<file path="src/rtl/quad_step_decoder.sv">
// Quadrature A/B front end: synchronise and glitch-filter both phases, decode Gray-code
// quarter-steps, and emit one ENABLE pulse (with UPDN direction) per EDGES_PER_STEP steps.
module quad_step_decoder #(
    parameter int unsigned FILTER_CYCLES  = 4,
    parameter int unsigned EDGES_PER_STEP = 4
) (
    input  logic       clk,
    input  logic       RST,
    input  logic       A_IN,
    input  logic       B_IN,
    input  logic       CLR,
    output logic       ENABLE,
    output logic       UPDN,
    output logic       ERR,
    output logic [1:0] PHASE
);
    localparam logic [7:0]        FiltLast = 8'(FILTER_CYCLES - 1);
    localparam logic signed [3:0] AccPos   = 4'(EDGES_PER_STEP - 1);
    localparam logic signed [3:0] AccNeg   = -AccPos;

    typedef enum logic {StInit, StTrack} state_e;

    logic [1:0]        s1_q, s2_q, filt_q, filt_d, upd;
    logic [7:0]        cnt_q [2];
    logic [7:0]        cnt_d [2];
    logic              idle;
    state_e            state_q;
    logic [1:0]        prev_q, delta;
    logic signed [3:0] acc_q;
    logic [7:0]        idle_cnt_q;

    function automatic logic [1:0] gray_idx(input logic [1:0] p);
        return {p[1], p[1] ^ p[0]};
    endfunction

    always_comb begin
        filt_d = filt_q;
        upd    = '0;
        for (int i = 0; i < 2; i++) begin
            cnt_d[i] = cnt_q[i] + 8'd1;
            if (s2_q[i] == filt_q[i]) begin
                cnt_d[i] = '0;
            end else if (cnt_q[i] == FiltLast) begin
                filt_d[i] = s2_q[i];
                cnt_d[i]  = '0;
                upd[i]    = 1'b1;
            end
        end
    end

    assign idle  = (cnt_q[0] == '0) && (cnt_q[1] == '0) && (s2_q == filt_q);
    // Modulo-4 distance along the forward sequence: 1 = +1, 3 = -1, 2 = both bits flipped.
    assign delta = gray_idx(filt_q) - gray_idx(prev_q);
    assign PHASE = filt_q;

    always_ff @(posedge clk or negedge RST) begin
        if (!RST) begin
            s1_q     <= '0;
            s2_q     <= '0;
            filt_q   <= '0;
            cnt_q[0] <= '0;
            cnt_q[1] <= '0;
        end else begin
            s1_q   <= {A_IN, B_IN};
            s2_q   <= s1_q;
            filt_q <= filt_d;
            cnt_q  <= cnt_d;
        end
    end

    always_ff @(posedge clk or negedge RST) begin
        if (!RST) begin
            state_q    <= StInit;
            prev_q     <= '0;
            acc_q      <= '0;
            idle_cnt_q <= '0;
            ENABLE     <= 1'b0;
            UPDN       <= 1'b0;
            ERR        <= 1'b0;
        end else begin
            ENABLE <= 1'b0;
            ERR    <= 1'b0;
            case (state_q)
                StInit: begin
                    // Seed prev with the value PHASE takes on this edge so entry never counts.
                    if ((|upd) || (idle && (idle_cnt_q == FiltLast))) begin
                        prev_q     <= filt_d;
                        idle_cnt_q <= '0;
                        state_q    <= StTrack;
                    end else if (idle) begin
                        idle_cnt_q <= idle_cnt_q + 8'd1;
                    end else begin
                        idle_cnt_q <= '0;
                    end
                end
                StTrack: begin
                    prev_q <= filt_q;
                    case (delta)
                        2'd1: begin
                            if (acc_q == AccPos) begin
                                acc_q <= '0;
                                if (!CLR) begin
                                    ENABLE <= 1'b1;
                                    UPDN   <= 1'b1;
                                end
                            end else begin
                                acc_q <= acc_q + 4'sd1;
                            end
                        end
                        2'd3: begin
                            if (acc_q == AccNeg) begin
                                acc_q <= '0;
                                if (!CLR) begin
                                    ENABLE <= 1'b1;
                                    UPDN   <= 1'b0;
                                end
                            end else begin
                                acc_q <= acc_q - 4'sd1;
                            end
                        end
                        2'd2: begin
                            ERR   <= 1'b1;
                            acc_q <= '0;
                        end
                        default: ;
                    endcase
                end
                default: state_q <= StInit;
            endcase
            if (CLR) begin
                acc_q <= '0;
            end
        end
    end
endmodule

</file>
<file path="config.mk">
export PLATFORM = ihp-sg13g2
export DESIGN_NAME = quad_step_decoder
export DESIGN_NICKNAME = d
export VERILOG_FILES = /design/src/rtl/quad_step_decoder.sv
export SDC_FILE = /design/constraint.sdc
export NUM_CORES = 1
export LEC_CHECK = 0
export BUFFER_PORTS_ARGS = -buffer_cell sg13g2_buf_2
export CORE_UTILIZATION = 60
export DETAILED_ROUTE_END_ITERATION = 6
export PLACE_DENSITY = 0.81
export RECOVER_POWER = 100
export SLEW_MARGIN = 30
export SYNTH_ARGS = -nofsm -noshare
export SYNTH_HDL_FRONTEND = slang
export SYNTH_SLANG_ARGS = --single-unit
export TNS_END_PERCENT = 5
</file>
<file path="constraint.sdc">
create_clock -name clk -period 1.42 [get_ports clk]
set_input_delay 0.071 -clock clk [delete_from_list [all_inputs] [get_ports clk]]
set_output_delay 0.071 -clock clk [all_outputs]
set_load 0.005 [all_outputs]
</file>
; ---- Word-level counts from Yosys, hierarchy flattened
; Cells that the tools add are included.
[totals]
inputBits = 5
reg_bits = 40
word_cells = 84
[classes]
muxes = 35
eq_ne = 16
bitwise = 3
n_addsub = 6
n_reduce_logical = 12
[ops]
columns = op, n
row1 = $mux 8, 6
row2 = $add 8x1->8 const B, 3
row3 = $eq 8x2->1 const B, 3
row4 = $mux 1, 20
row5 = $logic_not 8->1, 2
row6 = $mux 4, 4
row7 = $pmux 4 s3, 1
row8 = $ne 2x2->1 const B, 5
row9 = $eq 4x3->1 const B, 2
row10 = $reduce_and 6->1, 1
row11 = $add 4x2->4 const B, 1
row12 = $eq 2x2->1 const B, 2
row13 = $pmux 1 s2, 2
row14 = $pmux 2 s2, 1
row15 = $reduce_bool 2->1, 2
row16 = $reduce_bool 4->1, 1
row17 = $sub 4x2->4 const B, 1
row18 = $logic_and 1x1->1, 3
row19 = $eq 1x1->1, 2
row20 = $eq 2x1->1 const B, 1
row21 = $eq 2x2->1, 1
row22 = $mux 2, 1
row23 = $reduce_and 2->1, 1
row24 = $reduce_or 2->1, 1
row25 = 4 further kinds, 5

; ---- Depth between registers and ports, before layout
; Gate-level depths: netlist (run 1).
[depth]
ltp_word = 7
depth_mapped = 7
depth_no_buf = 5

; ---- Least setup slack after synthesis (run 1)
; OpenSTA, ideal clock, no wires.
[synth_path]
kind = flip-flop to flip-flop
startpoint = reg filt_q[1] (netlist: PHASE[1])
endpoint = reg prev_q[0]
path_slack_ns = 0.161
n_path_buf = 2
arrival_time_ns = 1.125
period_less_slack_ns = 1.259
stages_incl_launch_ff = 8
cell_sequence = dfrbpq_1 buf_16 xnor2_1 nand3_1 or4_1 buf_4 and3_1 nor4_2
[synth_between]
elab_chain_len = 5
elab_cells_between_ends = 8
cone_classes = 3 x eq/ne / 1 x mux / 4 x reduce/logical
[synth_rtl]
columns = element, line_no
row1 = from (decl), 23  ; logic [1:0] s1_q, s2_q, filt_q, filt_d, upd;
row2 = from (signal assigned), 66  ; filt_q <= filt_d;
row3 = $eq 1x1->1 / $eq 2x2->1 (equally long branches), "41, 51"
row4 = $mux 1 / $logic_and 1x1->1 (equally long branches), "41, 51"
row5 = $reduce_or 2->1 / $logic_and 1x1->1 (equally long branches), 86  ; if ((|upd) || (idle && (idle_cnt_q == FiltLast))) begin
row6 = $logic_or 1x1->1 (*), 86
row7 = $ne 2x2->1 (no source line) (*), --
row8 = to (signal assigned), 87  ; prev_q <= filt_d;
row9 = to (signal assigned), 97  ; prev_q <= filt_q;
row10 = to (decl), 28  ; logic [1:0] prev_q, delta;
; Mark *: on every way between the ends. The rest lies on a longest branch, timed or not.
; A chain may end at the register's enable or synchronous reset.

; ---- Worst setup path after layout (run 1)
[layout_path]
startpoint = reg cnt_q[14] (netlist name)
endpoint = reg prev_q[0]
[layout_between]
elab_chain_len = 6
elab_cells_between_ends = 14
cone_classes = 2 x eq/ne / 6 x mux / 6 x reduce/logical
[layout_rtl]
columns = element, line_no
row1 = from (decl), 24  ; logic [7:0] cnt_q [2];
row2 = from (signal assigned), 67  ; cnt_q <= cnt_d;
row3 = $eq 8x2->1 / $logic_not 8->1 (equally long branches), "43, 51"
row4 = $mux 1 / $logic_and 1x1->1 (equally long branches), "43, 51"
row5 = $mux 1 / $logic_and 1x1->1 (equally long branches), "41, 51"
row6 = $reduce_or 2->1 / $logic_and 1x1->1 (equally long branches), 86
row7 = $logic_or 1x1->1, 86
row8 = $ne 2x2->1 (no source line), --
; Several ways; a longest one is shown, not always the timed one. The select of a mux whose other input is x is not followed.

==> impl_metrics.ini, run 1 <==
[yosys]
yosysWarnings = 1
ys_ff_latch = 40
synth_area_mm2 = 0.00390
synthCells = 223
syn_nets = 228
syn_area_per_cell_um2 = 17.5
seq_area_frac_synth = 0.502
synth_cell_type_count = 32

[place]
hpwlAfterDp_mm = 4.14
port_buffers = 9
gp_congestion = 0.457
numPlacedInstances = 241
dpl_cell_area_mm2 = 0.00400
place_ws_ns = 0.136

[routing]
highest_layer = Metal4
route.metal4.wl_um = 113
wirelength_mm = 5.38
avgViaCountPerCell = 6.35
antenna_left = 0
drt_iter0_markers = 92
wl_metal2_mm = 3.00
wl_metal3_mm = 2.26
drt-wirelength-per-cell_um = 21.2
drc = 0
firstDrtPassIters = 4
vias = 1607

[timing]
fin_crit_ns = 1.31
period_share = 0.920
slew_violations = 0
setup_viol = 0
finClkSkew_ns = 0.00424
tightest_slew_ns = 0.328
relSlewSlack = 0.869
holdWs_ns = 0.137
timing.final.ws_setup_ns = 0.113
clock.fmax_mhz = 765
drv_fanout = 0
setup-tns-final_ns = 0
hold_viol_final = 0

[setup_path]
cp-start-kind = flip-flop
slowest_stage = nor4_1
reg2reg_depth = 5
endpoint_kind = flip-flop
critPathKind = flip-flop to flip-flop
critPathRequiredTime_ns = 1.50
path_cells = nor4_1 > nand2_2 > or4_1 > and3_1 > nor4_2
rrSetupSlack_ns = 0.11
max_stage_delay_ns = 0.30
worstPathArrival_ns = 1.39
worst-path-max-fanout = 6

[clock_network]
cts_tree = built
clock_latency_ns = 0.22
cts.sinks = 40
clk_pin_slew_ns = 0.04
cts_buffers = 9
cts_root_buffer = buf_4
htreeDepth = 3
clock_path_buffers = 2

[power_and_ir_drop]
p_per_area_mw_per_mm2 = 852
power.total_mw = 3.55
leakage_nw = 137
peakVddDrop_v = 0.00644

[floorplanning]
dieArea_mm2 = 0.0134
die_w_um = 116
rows = 20
taps = 0
core_area_mm2 = 0.00606
die_h_um = 116
start_util = 0.644
top_level_ports = 10

[finish]
fillCellCount = 291
final_cells = 253
diodes = 0
final_nets = 260
layout-drive-gt1-share = 0.0632
stdcell_area_mm2 = 0.00417
syn2layout_area_growth_pct = 6.78
final_util = 0.688

[worst_hold_path]
hold_path_class = input port to asynchronous set/reset pin

[grt]
antenna_found_initial = 0
grt-ovfl-total = 0
grt_pass1_vias = 1638
grtUsageTotal = 0.0602
grt_pass1_wl_mm = 9.42
grt_start_max_net_pins = 9

[job]
cap_violations = 0

[run_status]
status = finished clean
flip-flops by register name, indices dropped and copies added, names as in the netlist:
name / flops
s1_q: 2
ERR: 1
PHASE: 2
acc_q: 4
idle_cnt_q: 8
s2_q: 2
prev_q: 2
UPDN: 1
state_q: 1
ENABLE: 1
cnt_q: 16
worst paths after layout:
| path | from | endpoint |
|---|---|---|
| setup / recovery | cnt_q[14] | prev_q[0] |
| hold / removal | RST | idle_cnt_q[4] |
| setup reg to reg | cnt_q[14] | prev_q[0] |
| hold reg to reg | s1_q[1] | s2_q[1] |
| max in group asynchronous | RST | s2_q[0] |
| min in group clk | s1_q[1] | s2_q[1] |
Yosys cell counts (all sizes together):
cell type | count | area, um^2
a21oi | 6 | 54.4
or2 | 1 | 9.07
xor2 | 16 | 232
dfrbpq | 40 | 1960
and4 | 2 | 29.0
nand4 | 10 | 109
xnor2 | 11 | 160
and3 | 3 | 38.1
inv | 7 | 38.1
or4 | 3 | 43.5
nor2 | 32 | 232
a21o | 5 | 63.5
buf | 8 | 112
nor4 | 7 | 98.0
nand3b | 6 | 76.2
nand3 | 14 | 127
mux4 | 1 | 38.1
nand2 | 13 | 94.3
nor3 | 8 | 72.6
a22oi | 1 | 10.8
mux2 | 3 | 56.2
a221oi | 2 | 29.0
nand2b | 6 | 54.4
and2 | 8 | 72.6
nor2b | 3 | 27.2
o21ai | 6 | 54.4
or3 | 1 | 12.7
final cells by class:
cell class | instances | area [um^2] | share of cell area
sequential | 40 | 1960 | 0.470
timing repair buffer | 29 | 243 | 0.0583
inverter | 7 | 38.1 | 0.00914
clock buffer | 9 | 131 | 0.0313
multi-input combinational | 168 | 1800 | 0.431
critical path: cells and delay by family (launching register included):
| kind | cells | cell delay, ns |
|---|---|---|
| flops | 1 | 0.19 |
| simple gates | 5 | 0.98 |
report_power, final:
part / internal (mW) / switching (mW)
Sequential: 1.82 / 0.142
Combinational: 0.509 / 0.624
Clock: 0.232 / 0.228
placed cells by master (no fill, tap or decap), drive strengths merged:
cell and n:
a22oi 1, dfrbpq 40, buf 35, nor4 7
nand2b 6, nor2 32, a21oi 6, inv 7
a221oi 2, and3 3, xnor2 11, and2 8
and4 2, or4 3, nand3 14, nand3b 6
nor3 8, nand4 10, nor2b 3, dlygate4sd3 3
xor2 16, or2 1, nand2 13, or3 1
mux4 1, a21o 5, mux2 3, o21ai 6
metal layers:
layer / GRT usage / up-vias
Metal3: 0.0934 / 28
Metal2: 0.155 / 708
Metal1: - / 871
Metal5: 0 / -
Metal4: 0 / 0
repair_timing:
item	4_1_cts	5_1_grt
hold endpoints to repair	3	0
resized for setup	0	1
setup endpoints to repair	0	3
setup buffers	0	0
hold buffers	3	0
logic make-up (layout without fill, tap and decap cells):
group                     count (synthesis)  in the layout  synth area share
and+or+nand+nor                         117            117             0.281
xor gates and xnor gates                 27             27             0.100
AOI/OAI and AO/OA                        20             20            0.0544
buffers and inverters                    15             45            0.0386
muxes                                     4              4            0.0242
DFF                                      40             40             0.502
No activity file was read; power rests on OpenSTA's default activity.
==> run 2: changes to the inputs <==
--- a/config.mk
+++ b/config.mk
@@ -7,6 +7,7 @@
 export LEC_CHECK = 0
 export BUFFER_PORTS_ARGS = -buffer_cell sg13g2_buf_2
 export CORE_UTILIZATION = 60
+export CTS_BUF_LIST = sg13g2_buf_8
 export DETAILED_ROUTE_END_ITERATION = 6
 export PLACE_DENSITY = 0.81
 export RECOVER_POWER = 100
==> run 2 against run 1 <==
Effect of this change: first-iteration DRC count grew 21%; global-route usage is essentially flat; setup slack gained 0.0015 ns; clock-buffer cell count is the same; worst hold slack lost 0.073 ns; critical path depth is the same; clock skew shrank 0.0018 ns; design area grew 1.6%; critical path type unchanged.
==> impl_metrics.ini, run 2 (synthesis gave the netlist of run 1 again) <==
[timing]
tightest_slew_ns = 0.329
holdWs_ns = 0.0644
hold_viol_final = 0
setup-tns-final_ns = 0
finClkSkew_ns = 0.00249
relSlewSlack = 0.869
setup_viol = 0
clock.fmax_mhz = 766
fin_crit_ns = 1.31
drv_fanout = 0
slew_violations = 0
period_share = 0.919

[routing]
vias = 1625
wirelength_mm = 5.38
antenna_left = 0
route.metal4.wl_um = 157
drc = 0
avgViaCountPerCell = 6.45
wl_metal3_mm = 2.27
firstDrtPassIters = 4
wl_metal2_mm = 2.95
drt_iter0_markers = 111
drt-wirelength-per-cell_um = 21.3

[job]
cap_violations = 0

[run_status]
status = finished clean

[power_and_ir_drop]
leakage_nw = 136
p_per_area_mw_per_mm2 = 904
peakVddDrop_v = 0.00385

[clock_network]
clk_pin_slew_ns = 0.03
cts_tree = built
clock_path_buffers = 2
post-cts-setup-buffers = 0
cts_root_buffer = buf_8
clock_latency_ns = 0.17
cts_buffers = 9
htreeDepth = 3
cts.sinks = 40

[worst_hold_path]
hold_end = acc_q[2]
min_from = CLR
hold_depth = 2
hold_path_class = input port to flip-flop

[setup_path]
reg2reg_depth = 5
rrSetupSlack_ns = 0.11
worst-path-max-fanout = 6
critPathKind = flip-flop to flip-flop
cp-start-kind = flip-flop
rr_endpoint = prev_q[0]
worstPathArrival_ns = 1.34
endpoint_kind = flip-flop
r2r-start = cnt_q[14]
critPathRequiredTime_ns = 1.45
cp-startpoint = cnt_q[14]

[grt]
antenna_found_initial = 0
grt_pass1_vias = 1645
grt_pass1_wl_mm = 9.42
grt_start_max_net_pins = 9
grtUsageTotal = 0.0605
grt-ovfl-total = 0

[floorplanning]
start_util = 0.644
top_level_ports = 10
die_w_um = 116
core_area_mm2 = 0.00606
taps = 0
rows = 20
die_h_um = 116
dieArea_mm2 = 0.0134

[finish]
final_nets = 259
multi_input_area_mm2 = 0.00180
syn2layout_area_growth_pct = 8.46
layout_commonest_cell = dfrbpq_1
regArea_mm2 = 0.00196
diodes = 0
layout-drive-gt1-share = 0.0635
final_cell_mix = dfrbpq_1 (40), nor2_1 (32), buf_1 (23)
top_register = cnt_q
fillCellCount = 283
reg_top3 = cnt_q x16, idle_cnt_q x8, acc_q x4
largest_register_ffs = 16

[place]
hpwlAfterDp_mm = 4.14
gp_congestion = 0.457
port_buffers = 9
run 2: changes by cell type in the layout (fill, tap and decap cells not counted), sizes merged:
cell,before,now
dlygate4sd3,3,2
run 2: timing repair:
action	in CTS	in global routing
hold endpoints to repair	2	0
hold buffers	2	0
gates resized for setup	0	1
endpoints found under the setup margin	0	3
run 2: stage by stage:
stage                      util  worst slack, ns  std cells  cell area (um^2)  power (mW)
after detailed placement  0.660            0.136        241              4000        3.10
after global routing      0.699         -0.00345        252              4230        4.04
after floorplan               -            0.161        223              3900        2.88
after CTS                 0.700            0.123        252              4240        3.85
after global placement    0.660            0.179        241              4000        3.09
final                     0.699            0.115        252              4230        3.83
run 2: per-layer routing:
layer / vias to the layer above / global-route usage / part of all wire
Metal4: 0 / 0 / 0.029
Metal1: 870 / - / -
Metal5: - / 0 / 0
Metal2: 716 / 0.156 / 0.55
Metal3: 39 / 0.0942 / 0.42
run 2: worst max-delay path by stage:
stage,cells after the start,slack [ns],endpoint
final,5,0.11,prev_q[0]
after global routing,5,-0.003,prev_q[0]
after CTS,5,0.12,prev_q[0]
after detailed placement,5,0.14,prev_q[0]
after global placement,5,0.18,prev_q[0]
after floorplan,7,0.16,prev_q[0]
run 2: critical path, cell delays in order (launching register included):
cell,delay [ns]
dfrbpq_1,0.19
nor4_1,0.30
nand2_2,0.15
or4_1,0.30
and3_1,0.12
nor4_2,0.11
run 2: report_power, final:
part	internal, mW	switching [mW]
Sequential	1.82	0.143
Clock	0.464	0.269
Combinational	0.508	0.624
run 2: layout make-up:
cell class / count / area share
Sequential cell: 40 / 0.463
Timing Repair Buffer: 28 / 0.0536
Clock buffer: 9 / 0.0501
Multi-Input combinational cell: 168 / 0.425
Inverter: 7 / 0.00900
==> run 3: changes to the inputs <==
--- a/config.mk
+++ b/config.mk
@@ -5,11 +5,10 @@
 export SDC_FILE = /design/constraint.sdc
 export NUM_CORES = 1
 export LEC_CHECK = 0
-export BUFFER_PORTS_ARGS = -buffer_cell sg13g2_buf_2
-export CORE_UTILIZATION = 60
+export CORE_UTILIZATION = 45
 export CTS_BUF_LIST = sg13g2_buf_8
 export DETAILED_ROUTE_END_ITERATION = 6
-export PLACE_DENSITY = 0.81
+export DONT_BUFFER_PORTS = 1
 export RECOVER_POWER = 100
 export SLEW_MARGIN = 30
 export SYNTH_ARGS = -nofsm -noshare
==> run 3 against run 2 <==
Effect of this change: non-clock buffer count down 6; clock skew about the same; clock power up 2%; routed wire length up 4.3%; sequential share of layout area down 0.059 points; flip-flop and latch count unchanged; via count down 2.5%; global-route usage down 0.74 points; critical path type unchanged; highest routed layer unchanged.
==> impl_metrics.ini, run 3 (synthesis gave the netlist of run 1 again) <==
[place]
port_buffers = 0
place_ws_ns = 0.108
hpwlAfterDp_mm = 3.82
gp_congestion = 0.448
dpl_cell_area_mm2 = 0.00389

[power_and_ir_drop]
switchingPower_mw = 1.03
p_clk_frac = 0.194
p_per_area_mw_per_mm2 = 903
intPower_mw = 2.80
p_sw_frac = 0.268
leakage_nw = 282
seqPwrFrac = 0.515
pwr-share-comb = 0.290
peakVddDrop_v = 0.00561

[routing]
vias = 1585
wirelength_mm = 5.61
firstDrtPassIters = 4
drc = 0
drt_iter0_markers = 54
antenna_left = 0
drt-wirelength-per-cell_um = 22.8
avgViaCountPerCell = 6.44

[clock_network]
cts_root_buffer = buf_8
cts.sinks = 40
clock_latency_ns = 0.17
clk_pin_slew_ns = 0.03
cts_buffers = 9
htreeDepth = 3
cts_tree = built
clock_path_buffers = 2

[timing]
hold_viol_final = 0
rsz0062_at_grt = no
setup_viol = 0
timing.final.ws_setup_ns = 0.0922
holdWs_ns = 0.00350
slew_violations = 0
finClkSkew_ns = 0.00231
fin_crit_ns = 1.33
clock.fmax_mhz = 753
period_share = 0.935
drv_fanout = 0
tightest_slew_ns = 0.313
relSlewSlack = 0.875
setup-tns-final_ns = 0

[finish]
layout-drive-gt1-share = 0.0569
stdcell_area_mm2 = 0.00424
syn2layout_area_growth_pct = 8.60
layout_commonest_cell = dfrbpq_1
largest_register_ffs = 16
top_register = cnt_q
final_util = 0.505
diodes = 0
final_nets = 253
reg_top3 = cnt_q x16, idle_cnt_q x8, acc_q x4
final_cell_mix = dfrbpq_1 (40), nor2_1 (32), xor2_1 (16)

[grt]
grt_start_max_net_pins = 40
grtUsageTotal = 0.0531
grt-ovfl-total = 0
antenna_found_initial = 0
grt_pass1_wl_mm = 9.50
grt_pass1_vias = 1643

[setup_path]
endpoint_kind = flip-flop
critPathRequiredTime_ns = 1.44
worst-path-max-fanout = 7
worstPathArrival_ns = 1.35
cp-start-kind = flip-flop
critPathKind = flip-flop to flip-flop

[floorplanning]
start_util = 0.465
taps = 0
die_w_um = 128
die_h_um = 128
dieArea_mm2 = 0.0164
top_level_ports = 10
rows = 24
core_area_mm2 = 0.00840

[run_status]
status = finished clean

[worst_hold_path]
hold_path_class = input port to asynchronous set/reset pin

[job]
cap_violations = 0
## run 3: cell types whose count changed in the layout (fill, tap and decap cells not counted), sizes merged
cell	before	now
buf	35	24
dlygate4sd3	2	7
## run 3: through the flow
stage	power [mW]	cells
after CTS	3.82	242
final	3.83	246
after floorplan	2.88	223
after global placement	3.05	228
after global routing	4.06	246
after detailed placement	3.05	228
## run 3: power groups by stage
stage	clock network (mW)	logic, mW	registers (mW)
after floorplan	0	0.949	1.93
after global placement	0	1.07	1.98
after detailed placement	0	1.06	1.99
after CTS	0.767	1.08	1.98
after global routing	0.808	1.25	2.00
final	0.745	1.11	1.97
## run 3: timing repair
action,4_1_cts,5_1_grt
hold endpoints to repair,7,6
setup endpoints to repair,0,5
gates resized for setup,0,2
setup buffers,0,2
hold buffers,5,2
## run 3: path summary, 6_finish.rpt
kind                            startpoint   endpoint  slack (ns)  cells past startpoint
worst max-delay path              PHASE[0]   acc_q[3]        0.09                      6
worst min-delay path                   RST  cnt_q[11]       0.004                      0
worst max register to register    PHASE[0]   acc_q[3]        0.09                      6
worst min register to register     s1_q[0]    s2_q[0]        0.19                      0
max in group asynchronous              RST  cnt_q[10]        0.89                      1
min in group clk                       CLR   acc_q[0]        0.04                      2
## run 3: critical path, stage by stage, from the launching register on
cell and delay [ns]:
dfrbpq_1 0.24, buf_1 0.15, inv_1 0.06, nand3_1 0.20, a21o_1 0.17, mux4_1 0.19
a221oi_1 0.16
## run 3: cell type report
type                            instances  area [um^2]
Sequential cell                        40         1960
Fill cell                             465         4160
Clock buffer                            9          212
Timing Repair Buffer                   22          225
Inverter                                7         38.1
Multi-Input combinational cell        168         1810
## run 3: routing by layer
layer	GRT usage	routed length, um
Metal4	0	56
Metal3	0.0773	2350
Metal2	0.143	3200
Metal5	0	0
